### src/rtl/piezo_sound_ctrl_if.sv
// Request/status bundle between the game FSM and the piezo sequencer.
// Latency: none (wires only).
// Backpressure: none; requests are level-sampled every cycle, never stalled.
interface piezo_sound_ctrl_if;
  logic       req_tick;
  logic       req_defused;
  logic       req_explode;
  logic       pizo;
  logic       busy;
  logic [1:0] cur_src;

  modport master (
    output req_tick, req_defused, req_explode,
    input  pizo, busy, cur_src
  );

  modport slave (
    input  req_tick, req_defused, req_explode,
    output pizo, busy, cur_src
  );
endinterface

### src/rtl/piezo_sound_ctrl.sv
// Piezo arbiter/sequencer: latches tick/defused/explode requests, grants by
// fixed priority with preemption and plays the granted note pattern as a square wave.
// Latency: request to sound 2 cycles. Backpressure: none; losing requests are discarded.
module piezo_sound_ctrl #(
  parameter int HP0        = 2272,
  parameter int HP1        = 1912,
  parameter int HP2        = 1516,
  parameter int HP3        = 1275,
  parameter int NOTE_LEN   = 250000,
  parameter int TICK_LEN   = 50000,
  parameter int ALARM_REPS = 8
) (
  input  logic               clk,
  input  logic               rst,
  piezo_sound_ctrl_if.slave  bus
);

  localparam int HP_MAX01 = (HP0 > HP1) ? HP0 : HP1;
  localparam int HP_MAX23 = (HP2 > HP3) ? HP2 : HP3;
  localparam int HP_MAX   = (HP_MAX01 > HP_MAX23) ? HP_MAX01 : HP_MAX23;
  localparam int LEN_MAX  = (NOTE_LEN > TICK_LEN) ? NOTE_LEN : TICK_LEN;
  localparam int TW       = $clog2(HP_MAX + 1);
  localparam int DW       = $clog2(LEN_MAX + 1);
  localparam int RW       = $clog2(ALARM_REPS + 1);

  // State encoding doubles as the cur_src code.
  typedef enum logic [1:0] {
    ST_IDLE   = 2'd0,
    ST_TICK   = 2'd1,
    ST_MELODY = 2'd2,
    ST_ALARM  = 2'd3
  } state_t;

  state_t          state_q, state_d;
  logic [1:0]      note_q, note_d;
  logic [RW-1:0]   rep_q, rep_d;
  logic [DW-1:0]   dur_q, dur_d;
  logic [TW-1:0]   tone_q, tone_d;
  logic            pizo_q, pizo_d;
  logic            busy_q, busy_d;
  logic            pend_t_q, pend_t_d;
  logic            pend_d_q, pend_d_d;
  logic            pend_e_q, pend_e_d;

  logic [TW-1:0]   hp_cur;
  logic            clr_t, clr_d, clr_e;
  logic            grant_e, grant_m, grant_t;
  logic            note_start;

  // Half-period of the note currently sounding.
  always_comb begin
    hp_cur = TW'(HP0);
    case (note_q)
      2'd0:    hp_cur = TW'(HP0);
      2'd1:    hp_cur = TW'(HP1);
      2'd2:    hp_cur = TW'(HP2);
      default: hp_cur = TW'(HP3);
    endcase
  end

  // Next-state: arbitration, note sequencing, tone and duration counting.
  always_comb begin
    state_d    = state_q;
    note_d     = note_q;
    rep_d      = rep_q;
    clr_t      = 1'b0;
    clr_d      = 1'b0;
    clr_e      = 1'b0;
    grant_e    = 1'b0;
    grant_m    = 1'b0;
    grant_t    = 1'b0;
    note_start = 1'b0;

    dur_d = dur_q + DW'(1);
    if (tone_q == hp_cur - TW'(1)) begin
      tone_d = '0;
      pizo_d = ~pizo_q;
    end else begin
      tone_d = tone_q + TW'(1);
      pizo_d = pizo_q;
    end

    case (state_q)
      ST_IDLE: begin
        if (pend_e_q)      grant_e = 1'b1;
        else if (pend_d_q) grant_m = 1'b1;
        else if (pend_t_q) grant_t = 1'b1;
      end
      ST_TICK: begin
        // A tick queued behind this one stays pending until we return to IDLE.
        if (pend_e_q)                          grant_e = 1'b1;
        else if (pend_d_q)                     grant_m = 1'b1;
        else if (dur_q == DW'(TICK_LEN - 1))   state_d = ST_IDLE;
      end
      ST_MELODY: begin
        if (pend_e_q) begin
          grant_e = 1'b1;
        end else begin
          clr_d = 1'b1;
          clr_t = 1'b1;
          if (dur_q == DW'(NOTE_LEN - 1)) begin
            if (note_q == 2'd3) begin
              state_d = ST_IDLE;
            end else begin
              note_d     = note_q + 2'd1;
              note_start = 1'b1;
            end
          end
        end
      end
      ST_ALARM: begin
        // The alarm is uninterruptible; every request is dropped while it plays.
        clr_e = 1'b1;
        clr_d = 1'b1;
        clr_t = 1'b1;
        if (dur_q == DW'(NOTE_LEN - 1)) begin
          if (note_q == 2'd0) begin
            note_d     = 2'd3;
            note_start = 1'b1;
          end else if (rep_q == RW'(ALARM_REPS - 1)) begin
            state_d = ST_IDLE;
          end else begin
            rep_d      = rep_q + RW'(1);
            note_d     = 2'd0;
            note_start = 1'b1;
          end
        end
      end
      default: state_d = ST_IDLE;
    endcase

    if (grant_e) begin
      state_d    = ST_ALARM;
      note_d     = 2'd0;
      rep_d      = '0;
      note_start = 1'b1;
      clr_e      = 1'b1;
      clr_d      = 1'b1;
      clr_t      = 1'b1;
    end else if (grant_m) begin
      state_d    = ST_MELODY;
      note_d     = 2'd0;
      note_start = 1'b1;
      clr_d      = 1'b1;
      clr_t      = 1'b1;
    end else if (grant_t) begin
      state_d    = ST_TICK;
      note_d     = 2'd3;
      note_start = 1'b1;
      clr_t      = 1'b1;
    end

    // Every note begins from a clean low phase; IDLE holds the pin low.
    if (note_start || (state_d == ST_IDLE)) begin
      dur_d  = '0;
      tone_d = '0;
      pizo_d = 1'b0;
    end

    busy_d = (state_d != ST_IDLE);

    // A fresh request on the same edge as a clear keeps the flag set.
    pend_t_d = bus.req_tick    | (pend_t_q & ~clr_t);
    pend_d_d = bus.req_defused | (pend_d_q & ~clr_d);
    pend_e_d = bus.req_explode | (pend_e_q & ~clr_e);
  end

  // All sequencer state and registered outputs.
  always_ff @(posedge clk or posedge rst) begin
    if (rst) begin
      state_q  <= ST_IDLE;
      note_q   <= 2'd0;
      rep_q    <= '0;
      dur_q    <= '0;
      tone_q   <= '0;
      pizo_q   <= 1'b0;
      busy_q   <= 1'b0;
      pend_t_q <= 1'b0;
      pend_d_q <= 1'b0;
      pend_e_q <= 1'b0;
    end else begin
      state_q  <= state_d;
      note_q   <= note_d;
      rep_q    <= rep_d;
      dur_q    <= dur_d;
      tone_q   <= tone_d;
      pizo_q   <= pizo_d;
      busy_q   <= busy_d;
      pend_t_q <= pend_t_d;
      pend_d_q <= pend_d_d;
      pend_e_q <= pend_e_d;
    end
  end

  assign bus.pizo    = pizo_q;
  assign bus.busy    = busy_q;
  assign bus.cur_src = state_q;

endmodule

### src/flat_wrapper.sv
// flat-port wrapper written by rule: the top's interface ports become plain ports
module piezo_sound_ctrl_flat 
#(
  parameter int HP0        = 2272,
  parameter int HP1        = 1912,
  parameter int HP2        = 1516,
  parameter int HP3        = 1275,
  parameter int NOTE_LEN   = 250000,
  parameter int TICK_LEN   = 50000,
  parameter int ALARM_REPS = 8
)
  (clk, rst, bus_req_tick, bus_req_defused, bus_req_explode, bus_pizo, bus_busy, bus_cur_src);
  piezo_sound_ctrl_if bus_i ();
  input  logic clk;
  input  logic rst;
  input wire logic [$bits(bus_i.req_tick)-1:0] bus_req_tick;
  input wire logic [$bits(bus_i.req_defused)-1:0] bus_req_defused;
  input wire logic [$bits(bus_i.req_explode)-1:0] bus_req_explode;
  output wire logic [$bits(bus_i.pizo)-1:0] bus_pizo;
  output wire logic [$bits(bus_i.busy)-1:0] bus_busy;
  output wire logic [$bits(bus_i.cur_src)-1:0] bus_cur_src;
  assign bus_i.req_tick = bus_req_tick;
  assign bus_i.req_defused = bus_req_defused;
  assign bus_i.req_explode = bus_req_explode;
  assign bus_pizo = bus_i.pizo;
  assign bus_busy = bus_i.busy;
  assign bus_cur_src = bus_i.cur_src;
  piezo_sound_ctrl #(.HP0(HP0), .HP1(HP1), .HP2(HP2), .HP3(HP3), .NOTE_LEN(NOTE_LEN), .TICK_LEN(TICK_LEN), .ALARM_REPS(ALARM_REPS)) u_core (.clk(clk), .rst(rst), .bus(bus_i));
endmodule
### config.mk
export PLATFORM = ihp-sg13g2
export DESIGN_NAME = piezo_sound_ctrl_flat
export DESIGN_NICKNAME = d
export VERILOG_FILES = /design/src/rtl/piezo_sound_ctrl_if.sv /design/src/rtl/piezo_sound_ctrl.sv /design/src/flat_wrapper.sv
export SDC_FILE = /design/constraint.sdc
export NUM_CORES = 1
export LEC_CHECK = 0
export BUFFER_PORTS_ARGS = -buffer_cell sg13g2_buf_2
export CAP_MARGIN = 10
export CORE_UTILIZATION = 64
export CTS_BUF_LIST = sg13g2_buf_8
export CTS_CLUSTER_SIZE = 4
export DETAILED_ROUTE_END_ITERATION = 6
export GPL_TIMING_DRIVEN = 1
export PLACE_DENSITY = 0.95
export SETUP_SLACK_MARGIN = 0.05
export SLEW_MARGIN = 20
export SYNTH_ARGS = -nofsm -noshare
export SYNTH_HDL_FRONTEND = slang
export SYNTH_SLANG_ARGS = --single-unit
### constraint.sdc
create_clock -name clk -period 4 [get_ports clk]
set_input_delay 0.2 -clock clk [delete_from_list [all_inputs] [get_ports clk]]
set_output_delay 0.2 -clock clk [all_outputs]
set_load 0.02 [all_outputs]
==> results by group, run 1 <==
Logic synthesis
  – Mean Syn Cell Area: 17.2 um2
  – Top FF cell, synth: dfrbpq_1
  – Most frequent cell after synthesis: dfrbpq_1
  – Seq cells post-synth: 43
  – Number of synthesis warnings: 1
  – Syn_nets: 253
  – Syn Std Cell Area: 4270 um2
  – Sequential area share after synthesis: 0.494
  – Post-synth top area share: 0.494
  – Count of cell types in the netlist: 31
  – Synth area leader: dfrbpq_1
  – Post-synth top cells: 43 x dfrbpq_1, 23 x nor2_1, 21 x and2_1, 18 x nand2_1, 17 x xor2_1
  – Top cells by area, synth: dfrbpq_1 49%, xor2_1 5.8%, xnor2_1 4.8%, and2_1 4.5%, nor2_1 3.9%
  – Syn Inst Count: 248

Floorplan
  – Die H: 117 um
  – Tapcell Cnt: 0
  – Die area: 13600 um2
  – Row count: 21
  – I/O pins: 9
  – Starting Density: 0.662
  – Die Span X: 117 um
  – Core Box Area: 6440 um2

Clock network
  – Post-CTS Hold Buffers: 0
  – Clock sink total: 43
  – CTS Buffer Depth: 2
  – CTS buffer count: 9
  – Post-CTS sizing: 0
  – CTS tree: done
  – Clock root cell: buf_8
  – Clock latency at the later pin of the worst-skew pair: 170 ps
  – Clock slew at reported path FFs: 30 ps
  – Postcts setup bufs: 0
  – H-tree Lvls: 3

STA
  – RSZ-0062 raised after global routing: false
  – Fin crit share: 0.415
  – Setup Skew: 4.93 ps
  – Slew headroom: 0.851
  – Fin. max-slew vios: 0
  – Max-fanout violation count: 0
  – Fmax achieved: 0.602 GHz
  – Final setup violation count: 0
  – Hold Slack: 115 ps
  – Slew @ Worst Pin: 373 ps
  – Final Critical Period: 1660 ps
  – Final hold viol count: 0
  – Setup TNS: 0 ps

Worst setup path
  – Worst path cell trace: and4_1 > nand4_1 > or2_1 > o21ai_1 > a21o_1 > buf_1 > nor2_2
  – CP Launch Type: flip-flop
  – Cell family with most CP delay: simple AND/OR/NAND/NOR gates
  – Crit path DAT: 1710 ps
  – Worst path required time: 4050 ps
  – Slowest stage cell, crit path: and4_1
  – Max stage delay on crit path: 260 ps
  – CP bufs+invs: 1
  – Crit path max fanout: 8
  – CP Class: flip-flop to flip-flop
  – Crit end category: flip-flop

Global routing
  – Initial antenna violation count: 0
  – First-pass GRT wire length: 10.3 mm
  – Vias in the first global route: 1763
  – Largest net degree at the start of global routing: 9
  – GRT Util Overall: 0.0652
  – Total gr overflow: 0

Route
  – Vias post-DR: 1759
  – Pre-Repair DR Iteration Count: 4
  – Number of routed nets with antenna violations: 0
  – DR WL/cell: 21.7 um
  – Final WL: 5.96 mm
  – Initial DRC Count: 67
  – DRC Markers: 0
  – Via/cell ratio: 6.40

Power and ir drop
  – Power Internal: 902 uW
  – Share of power burned in registers: 0.630
  – Peak supply drop: 1480 uV
  – Switching share of power: 0.197
  – Comb pwr share: 0.123
  – Net Switching: 222 uW
  – Cell area power density: 248 nW/um2
  – Clock power frac: 0.247
  – Static leakage: 0.147 uW

Cells and area
  – # diodes: 0
  – Layout area overhead: 6.08%
  – Nets: 277
  – Share of cells above drive strength 1: 0.105

Placement
  – HPWL Detailed: 4.47 mm
  – GP Congestion: 0.452
  – Port Buffers: 8

Run status
  – Outcome: finished, final reports clean

Min path
  – Hold Crit Class: input pin to flip-flop

Job
  – Max_cap viols: 0
-- state kept, by name, summed over array words and instances, names as in the netlist --
register,flops
u_core.bus.busy,1
u_core.dur_q,18
u_core.bus.cur_src,2
u_core.pend_e_q,1
u_core.tone_q,12
u_core.pend_t_q,1
u_core.note_q,2
u_core.bus.pizo,1
u_core.pend_d_q,1
u_core.rep_q,4
-- per-stage QoR --
step	power, uW	std cells	utilization	setup slack, ps	area (um2)
after floorplan	822	248	-	2670	4270
after global placement	842	261	0.666	2450	4290
after detailed placement	850	261	0.666	2350	4290
after CTS	1130	275	0.703	2340	4530
after global routing	1170	275	0.703	2220	4530
final	1120	275	0.703	2340	4530
-- cells by family (layout without fill, tap and decap cells) --
group / Yosys count / count (layout) / synth area share
flops: 43 / 43 / 0.494
buf+inv: 18 / 45 / 0.0468
xor+xnor: 31 / 31 / 0.105
compound gates: 24 / 24 / 0.0570
mux: 2 / 2 / 0.00851
simple gates: 130 / 130 / 0.288
-- per-layer routing --
layer | up-vias | routed length [um] | global-route usage
Metal1 | 930 | - | -
Metal3 | 45 | 2420 | 0.0912
Metal2 | 784 | 3270 | 0.179
Metal4 | 0 | 265 | 0.00351
Metal5 | - | 0 | 0
-- cells in the final DEF, fill, tap and decap left out --
master     n
o21ai_1    8
or4_1      2
a21o_1     1
nand2b_1   3
mux2_1     2
nor2b_1    4
or3_1      3
nand3b_1   2
and4_1     4
nor2_2    10
xnor2_1   14
nor4_1     1
and2_1    21
nand2_1   18
nand4_1   12
inv_1     16
a221oi_1   3
buf_2      8
a21oi_1    9
dfrbpq_1  43
a22oi_1    3
or2_1      2
xor2_1    17
buf_8      9
nor3_1     7
nand3_1   11
buf_1     12
nor2_1    23
nor3_2     2
and3_1     5
-- final timing paths --
| check | from | cells after the start | to | slack [ps] |
|---|---|---|---|---|
| worst min register to register | u_core.rep_q[3] | 2 | u_core.rep_q[3] | 300 |
| worst max-delay path | u_core.dur_q[0] | 7 | u_core.dur_q[10] | 2340 |
| max in group asynchronous | rst | 4 | u_core.dur_q[10] | 3180 |
| min in group asynchronous | rst | 2 | u_core.tone_q[10] | 320 |
| worst max register to register | u_core.dur_q[0] | 7 | u_core.dur_q[10] | 2340 |
| worst min-delay path | bus_req_defused | 1 | u_core.pend_d_q | 120 |
-- layout make-up --
type | count | area [um2]
clock buffer | 9 | 212
clock inverter | 5 | 27.2
fill | 282 | 1910
inverter | 11 | 59.9
multi-input combinational | 187 | 1960
sequential | 43 | 2110
timing repair buffer | 20 | 160
-- power groups by stage --
stage / Combinational [uW] / Sequential, uW / Clock [uW]
after floorplan: 122 / 700 / 0
after global placement: 132 / 710 / 0
after detailed placement: 136 / 714 / 0
after CTS: 138 / 708 / 284
after global routing: 156 / 715 / 299
final: 138 / 709 / 277
Note: power is estimated with default switching activity, not from simulation.
==> inputs of run 2 (changes only) <==
Settings changed: ABC_AREA from default to 1, CORE_UTILIZATION 64 to 62, PLACE_DENSITY 0.95 to 0.93.
Clock period 4 ns to 1.6 ns, I/O delays scaled along.
==> results by group, run 2 <==
Floorplan
  – Starting Density: 0.652
  – Die H: 114 um
  – Die Span X: 114 um
  – Tapcell Cnt: 0
  – Die area: 13000 um2
  – Core Box Area: 5950 um2
  – Row count: 20
  – I/O pins: 9

STA
  – Final setup violation count: 3
  – Slew headroom: 0.910
  – RSZ-0062 raised after global routing: true
  – Fmax achieved: 0.596 GHz
  – Fin crit share: 1.05
  – Setup Skew: 5.76 ps
  – Fin. max-slew vios: 0
  – Max-fanout violation count: 0
  – Final Critical Period: 1680 ps
  – Final hold viol count: 0
  – Setup slack after layout: -76.9 ps
  – Slew @ Worst Pin: 226 ps

Worst setup path
  – Max stage delay on crit path: 220 ps
  – Worst path required time: 1650 ps
  – CP startpoint: u_core.dur_q[2]
  – Worst path most repeated cell: nor3_2
  – Crit path max fanout: 4
  – Slowest stage cell, crit path: nand4_1
  – Crit path DAT: 1730 ps
  – Crit. path cell count: 10
  – Worst reg2reg setup slack: -80 ps
  – Worst Reg-to-Reg Cells: 10
  – CP bufs+invs: 3
  – Cell family with most CP delay: simple AND/OR/NAND/NOR gates
  – Worst r2r src: u_core.dur_q[2]
  – CP Launch Type: flip-flop
  – Crit end category: flip-flop
  – CP Class: flip-flop to flip-flop
  – Worst path cell trace: inv_1 > nor3_2 > nand4_1 > nor3_2 > nand4_1 > nor3_2 > buf_1 > and2_1 > buf_2 > nor3_2
  – Worst Setup EP: u_core.dur_q[15]
  – Worst r2r dst: u_core.dur_q[15]

Logic synthesis
  – Synth area leader: dfrbpq_1
  – Seq cells post-synth: 43
  – Syn Inst Count: 247
  – Count of cell types in the netlist: 27
  – Sequential area share after synthesis: 0.543
  – Top cells by area, synth: dfrbpq_1 54%, nor2_1 9.7%, inv_1 5.1%, xnor2_1 4.5%, nor3_1 4.4%
  – Mean Syn Cell Area: 15.7 um2
  – Number of synthesis warnings: 1
  – Top FF cell, synth: dfrbpq_1
  – Post-synth top cells: 52 x nor2_1, 43 x dfrbpq_1, 36 x inv_1, 22 x nand2_1, 19 x nor3_1
  – Syn Std Cell Area: 3880 um2
  – Most frequent cell after synthesis: nor2_1
  – Syn_nets: 252
  – Post-synth top area share: 0.543

Job
  – Max_cap viols: 0

Global routing
  – First-pass GRT wire length: 10.1 mm
  – GRT Util Overall: 0.0718
  – Vias in the first global route: 1701
  – Total gr overflow: 0
  – Largest net degree at the start of global routing: 9
  – Initial antenna violation count: 0

Min path
  – Hold Crit Class: input pin to flip-flop
  – Hold depth: 3

Cells and area
  – Most flops, register: u_core.dur_q
  – Max reg flops: 18
  – Share of cells above drive strength 1: 0.190
  – Fill cells: 236
  – Layout area overhead: 19.9%
  – Most frequent cells in the layout: 43 x nor2_1, 41 x dfrbpq_1, 38 x inv_1, 36 x buf_1, 17 x nand2_1
  – Final std cells w/o fill: 311
  – Largest regs: u_core.dur_q (18), u_core.tone_q (12), u_core.rep_q (4)
  – Commonest non-fill, non-tap cell in the layout: nor2_1
  – Final core occ: 0.781
  – # diodes: 0
  – Nets: 313

Power and ir drop
  – Cell area power density: 685 nW/um2
  – Static leakage: 0.112 uW
  – Peak supply drop: 4260 uV

Route
  – Pre-Repair DR Iteration Count: 4
  – Number of routed nets with antenna violations: 0
  – Metal3 routed WL: 2.83 mm
  – DR WL/cell: 23.7 um
  – Metal2 WL: 3.78 mm
  – DRC Markers: 0
  – Vias post-DR: 1920
  – Initial DRC Count: 226
  – Metal4 routed WL: 738 um
  – Via/cell ratio: 6.17
  – Final WL: 7.36 mm

Clock network
  – H-tree Lvls: 3
  – CTS tree: done
  – CTS buffer count: 9
  – Clock sink total: 43
  – Clock slew at reported path FFs: 30 ps
  – Clock root cell: buf_8
  – Clock latency at the later pin of the worst-skew pair: 170 ps
  – CTS Buffer Depth: 2

Placement
  – HPWL Detailed: 4.44 mm
  – # placed instances: 268
  – Worst slack, placed: 42.0 ps
  – GP Congestion: 0.506
  – Port Buffers: 8

Run status
  – Outcome: complete, but fails checks
  – Failing checks: negative setup slack
-- run 2: cell types whose count changed in the layout (fill, tap and decap cells not counted), sizes merged, moves of 13 or more --
cell / delta
inv: +25
buf: +31
xor2: -14
nor3: +13
nor2: +19
and2: -19
-- run 2: area by class of cell --
| class | instances | area [um2] | share of cell area |
|---|---|---|---|
| clock buffer | 9 | 212 | 0.0456 |
| clock inverter | 5 | 27.2 | 0.00585 |
| inverter | 36 | 201 | 0.0433 |
| multi-input combinational | 165 | 1640 | 0.353 |
| sequential | 43 | 2110 | 0.454 |
| timing repair buffer | 53 | 455 | 0.0979 |
-- run 2: worst min-delay path by stage --
stage,to,startpoint
final,u_core.pend_t_q,bus_req_tick
after global routing,u_core.pend_t_q,bus_req_tick
after CTS,u_core.pend_t_q,bus_req_tick
after detailed placement,u_core.pend_d_q,bus_req_defused
after global placement,u_core.pend_d_q,bus_req_defused
after floorplan,u_core.pend_d_q,bus_req_defused
-- run 2: power by group --
group	switching, uW	internal (uW)
Sequential	64.1	1640
Clock	278	422
Combinational	482	298
Total	824	2360
-- run 2: repair_timing --
item,in CTS,in global routing
setup endpoints to repair,24,31
pin swaps,0,15
resized for setup,5,30
hold endpoints to repair,2,0
setup buffers,0,27
hold buffers,2,0
-- run 2: worst register-to-register path: stages, from the launching register on --
cell and delay, ps:
dfrbpq_1 190, inv_1 90, nor3_2 160, nand4_1 220, nor3_2 150, nand4_1 170
nor3_2 200, buf_1 130, and2_1 130, buf_2 100, nor3_2 30
-- run 2: per-stage QoR --
step	instance area, um2	TNS (ps)	power (uW)	hold WS (ps)
after floorplan	3880	0	2150	112
after global placement	4040	0	2280	171
after global routing	4650	-1630	3310	66.5
after detailed placement	4040	0	2300	171
after CTS	4330	0	3030	67.2
final	4650	-175	3180	77.8
-- run 2: cells by family (layout without fill, tap and decap cells) --
logic type                count (synthesis)  in the layout  share of synthesized area
AOI/OAI and AO/OA                        22             22                     0.0542
and+or+nand+nor                         128            128                      0.284
DFF                                      43             43                      0.543
buffers and inverters                    39            103                     0.0627
xor gates and xnor gates                 15             15                     0.0561
-- run 2: layer usage --
| layer | vias to the layer above | part of all wire | track usage |
|---|---|---|---|
| Metal1 | 965 | - | - |
| Metal4 | 2 | 0.10 | 0.00518 |
| Metal3 | 114 | 0.38 | 0.102 |
| Metal2 | 839 | 0.51 | 0.191 |
| Metal5 | - | 0.0023 | 0 |
==> inputs of run 3 (changes only) <==
Settings changed: CELL_PAD_IN_SITES_DETAIL_PLACEMENT from default to 1, CELL_PAD_IN_SITES_GLOBAL_PLACEMENT from default to 1, CORE_UTILIZATION 62 to 50.
==> results by group, run 3 (synthesized netlist as in run 2, its figures left out) <==
STA
  – Setup Skew: 3.61 ps
  – Hold Slack: 90.8 ps
  – Slew headroom: 0.904
  – Fin. max-slew vios: 0
  – RSZ-0062 raised after global routing: true
  – Max-fanout violation count: 0
  – Final hold viol count: 0
  – Fin crit share: 1.03
  – Final Critical Period: 1640 ps
  – Final setup violation count: 2
  – Setup TNS: -75.8 ps
  – Slew @ Worst Pin: 240 ps
  – Fmax achieved: 0.608 GHz
  – Setup slack after layout: -43.7 ps

Worst setup path
  – CP Class: flip-flop to flip-flop
  – Crit path max fanout: 4
  – Worst Reg-to-Reg Cells: 10
  – Worst r2r src: u_core.dur_q[1]
  – Crit path DAT: 1700 ps
  – Worst path required time: 1660 ps
  – Worst reg2reg setup slack: -40 ps
  – Crit end category: flip-flop
  – Worst r2r dst: u_core.dur_q[17]
  – CP Launch Type: flip-flop

Cells and area
  – Most frequent cells in the layout: 45 x nor2_1, 41 x dfrbpq_1, 38 x inv_1, 27 x buf_1
  – Largest regs: u_core.dur_q (18), u_core.tone_q (12), u_core.rep_q (4)
  – Area of the multi-input gates: 1610 um2
  – Final std cells w/o fill: 301
  – Share of cells above drive strength 1: 0.179
  – Register Area: 2110 um2
  – Layout area overhead: 17.4%
  – # diodes: 0
  – Nets: 303
  – Design Area, Final: 4560 um2
  – Most flops, register: u_core.dur_q
  – Commonest non-fill, non-tap cell in the layout: nor2_1
  – Max reg flops: 18
  – Fill cells: 497

Min path
  – Hold Startpoint: bus_req_tick
  – Hold depth: 3
  – Worst Hold End: u_core.pend_t_q
  – Hold Crit Class: input pin to flip-flop

Clock network
  – Clock sink total: 43
  – CTS Buffer Depth: 2
  – Clock root cell: buf_8
  – CTS tree: done
  – Clock slew at reported path FFs: 30 ps
  – CTS buffer count: 9
  – Clock latency at the later pin of the worst-skew pair: 170 ps
  – H-tree Lvls: 3

Run status
  – Outcome: complete, but fails checks
  – Failing checks: negative setup slack

Power and ir drop
  – Peak supply drop: 7810 uV
  – Cell area power density: 706 nW/um2
  – Static leakage: 0.155 uW

Floorplan
  – Die area: 15100 um2
  – Die H: 123 um
  – Row count: 22
  – Core Box Area: 7260 um2
  – Tapcell Cnt: 0
  – I/O pins: 9
  – Starting Density: 0.534
  – Die Span X: 123 um

Placement
  – GP Congestion: 0.450
  – Port Buffers: 8
  – # placed instances: 273
  – Worst slack, placed: -16.2 ps
  – Post-DP Area: 4070 um2
  – HPWL Detailed: 5.00 mm

Route
  – Vias post-DR: 1916
  – DRC Markers: 0
  – Pre-Repair DR Iteration Count: 4
  – Final WL: 8.01 mm
  – Via/cell ratio: 6.37
  – Number of routed nets with antenna violations: 0
  – Initial DRC Count: 114
  – DR WL/cell: 26.6 um

Job
  – Max_cap viols: 0

Global routing
  – First-pass GRT wire length: 11.6 mm
  – Total gr overflow: 0
  – Vias in the first global route: 1907
  – GRT Util Overall: 0.0676
  – Initial antenna violation count: 0
  – Largest net degree at the start of global routing: 9
## run 3: cell types whose count changed in the layout (fill, tap and decap cells not counted), sizes merged
cell / previous run / this run
buf: 60 / 50
## run 3: metal layers
metal,wire length [um],global-route usage,part of all wire
Metal2,4540,0.181,0.57
Metal3,3100,0.0995,0.39
Metal4,374,0,0.047
Metal5,0,0,0
## run 3: final cells by class
cell class / instances / share of cell area
clock inverter: 5 / 0.00597
multi-input combinational: 165 / 0.354
sequential: 43 / 0.463
clock buffer: 9 / 0.0466
timing repair buffer: 43 / 0.0856
inverter: 36 / 0.0450
## run 3: power breakdown
part           switching [uW]  internal [uW]
Clock                     284            422
Combinational             494            304
Sequential               73.1           1640
## run 3: worst max-delay path by stage
| stage | start | endpoint | slack, ps |
|---|---|---|---|
| after floorplan | u_core.dur_q[0] | u_core.dur_q[17] | 230 |
| after global placement | u_core.tone_q[1] | u_core.tone_q[11] | 110 |
| after detailed placement | u_core.dur_q[0] | u_core.tone_q[7] | -20 |
| after CTS | u_core.dur_q[0] | u_core.dur_q[17] | 40 |
| after global routing | u_core.dur_q[1] | u_core.dur_q[16] | -220 |
| final | u_core.dur_q[1] | u_core.dur_q[17] | -40 |
## run 3: critical path, stage by stage, from the launching register on
cell and delay, ps:
dfrbpq_2 200, nand2_2 70, nor3_2 100, nand4_1 220
nor3_2 160, nand4_1 150, buf_2 130, nor3_2 150
nand3_1 190, nand2b_2 50, nor2b_2 90
## run 3: repair_timing
action                                 CTS  global route
endpoints found under the hold margin    2             0
gates resized for setup                  7            24
hold buffers                             2             0
setup endpoints to repair               27            29
pin swaps                                1            11
setup buffers                            2            10
## run 3: per-stage QoR
| stage | utilization | total power, uW |
|---|---|---|
| floorplan | - | 2150 |
| global placement | 0.560 | 2300 |
| detailed placement | 0.560 | 2330 |
| CTS | 0.603 | 3070 |
| global route | 0.627 | 3350 |
| finish | 0.627 | 3220 |
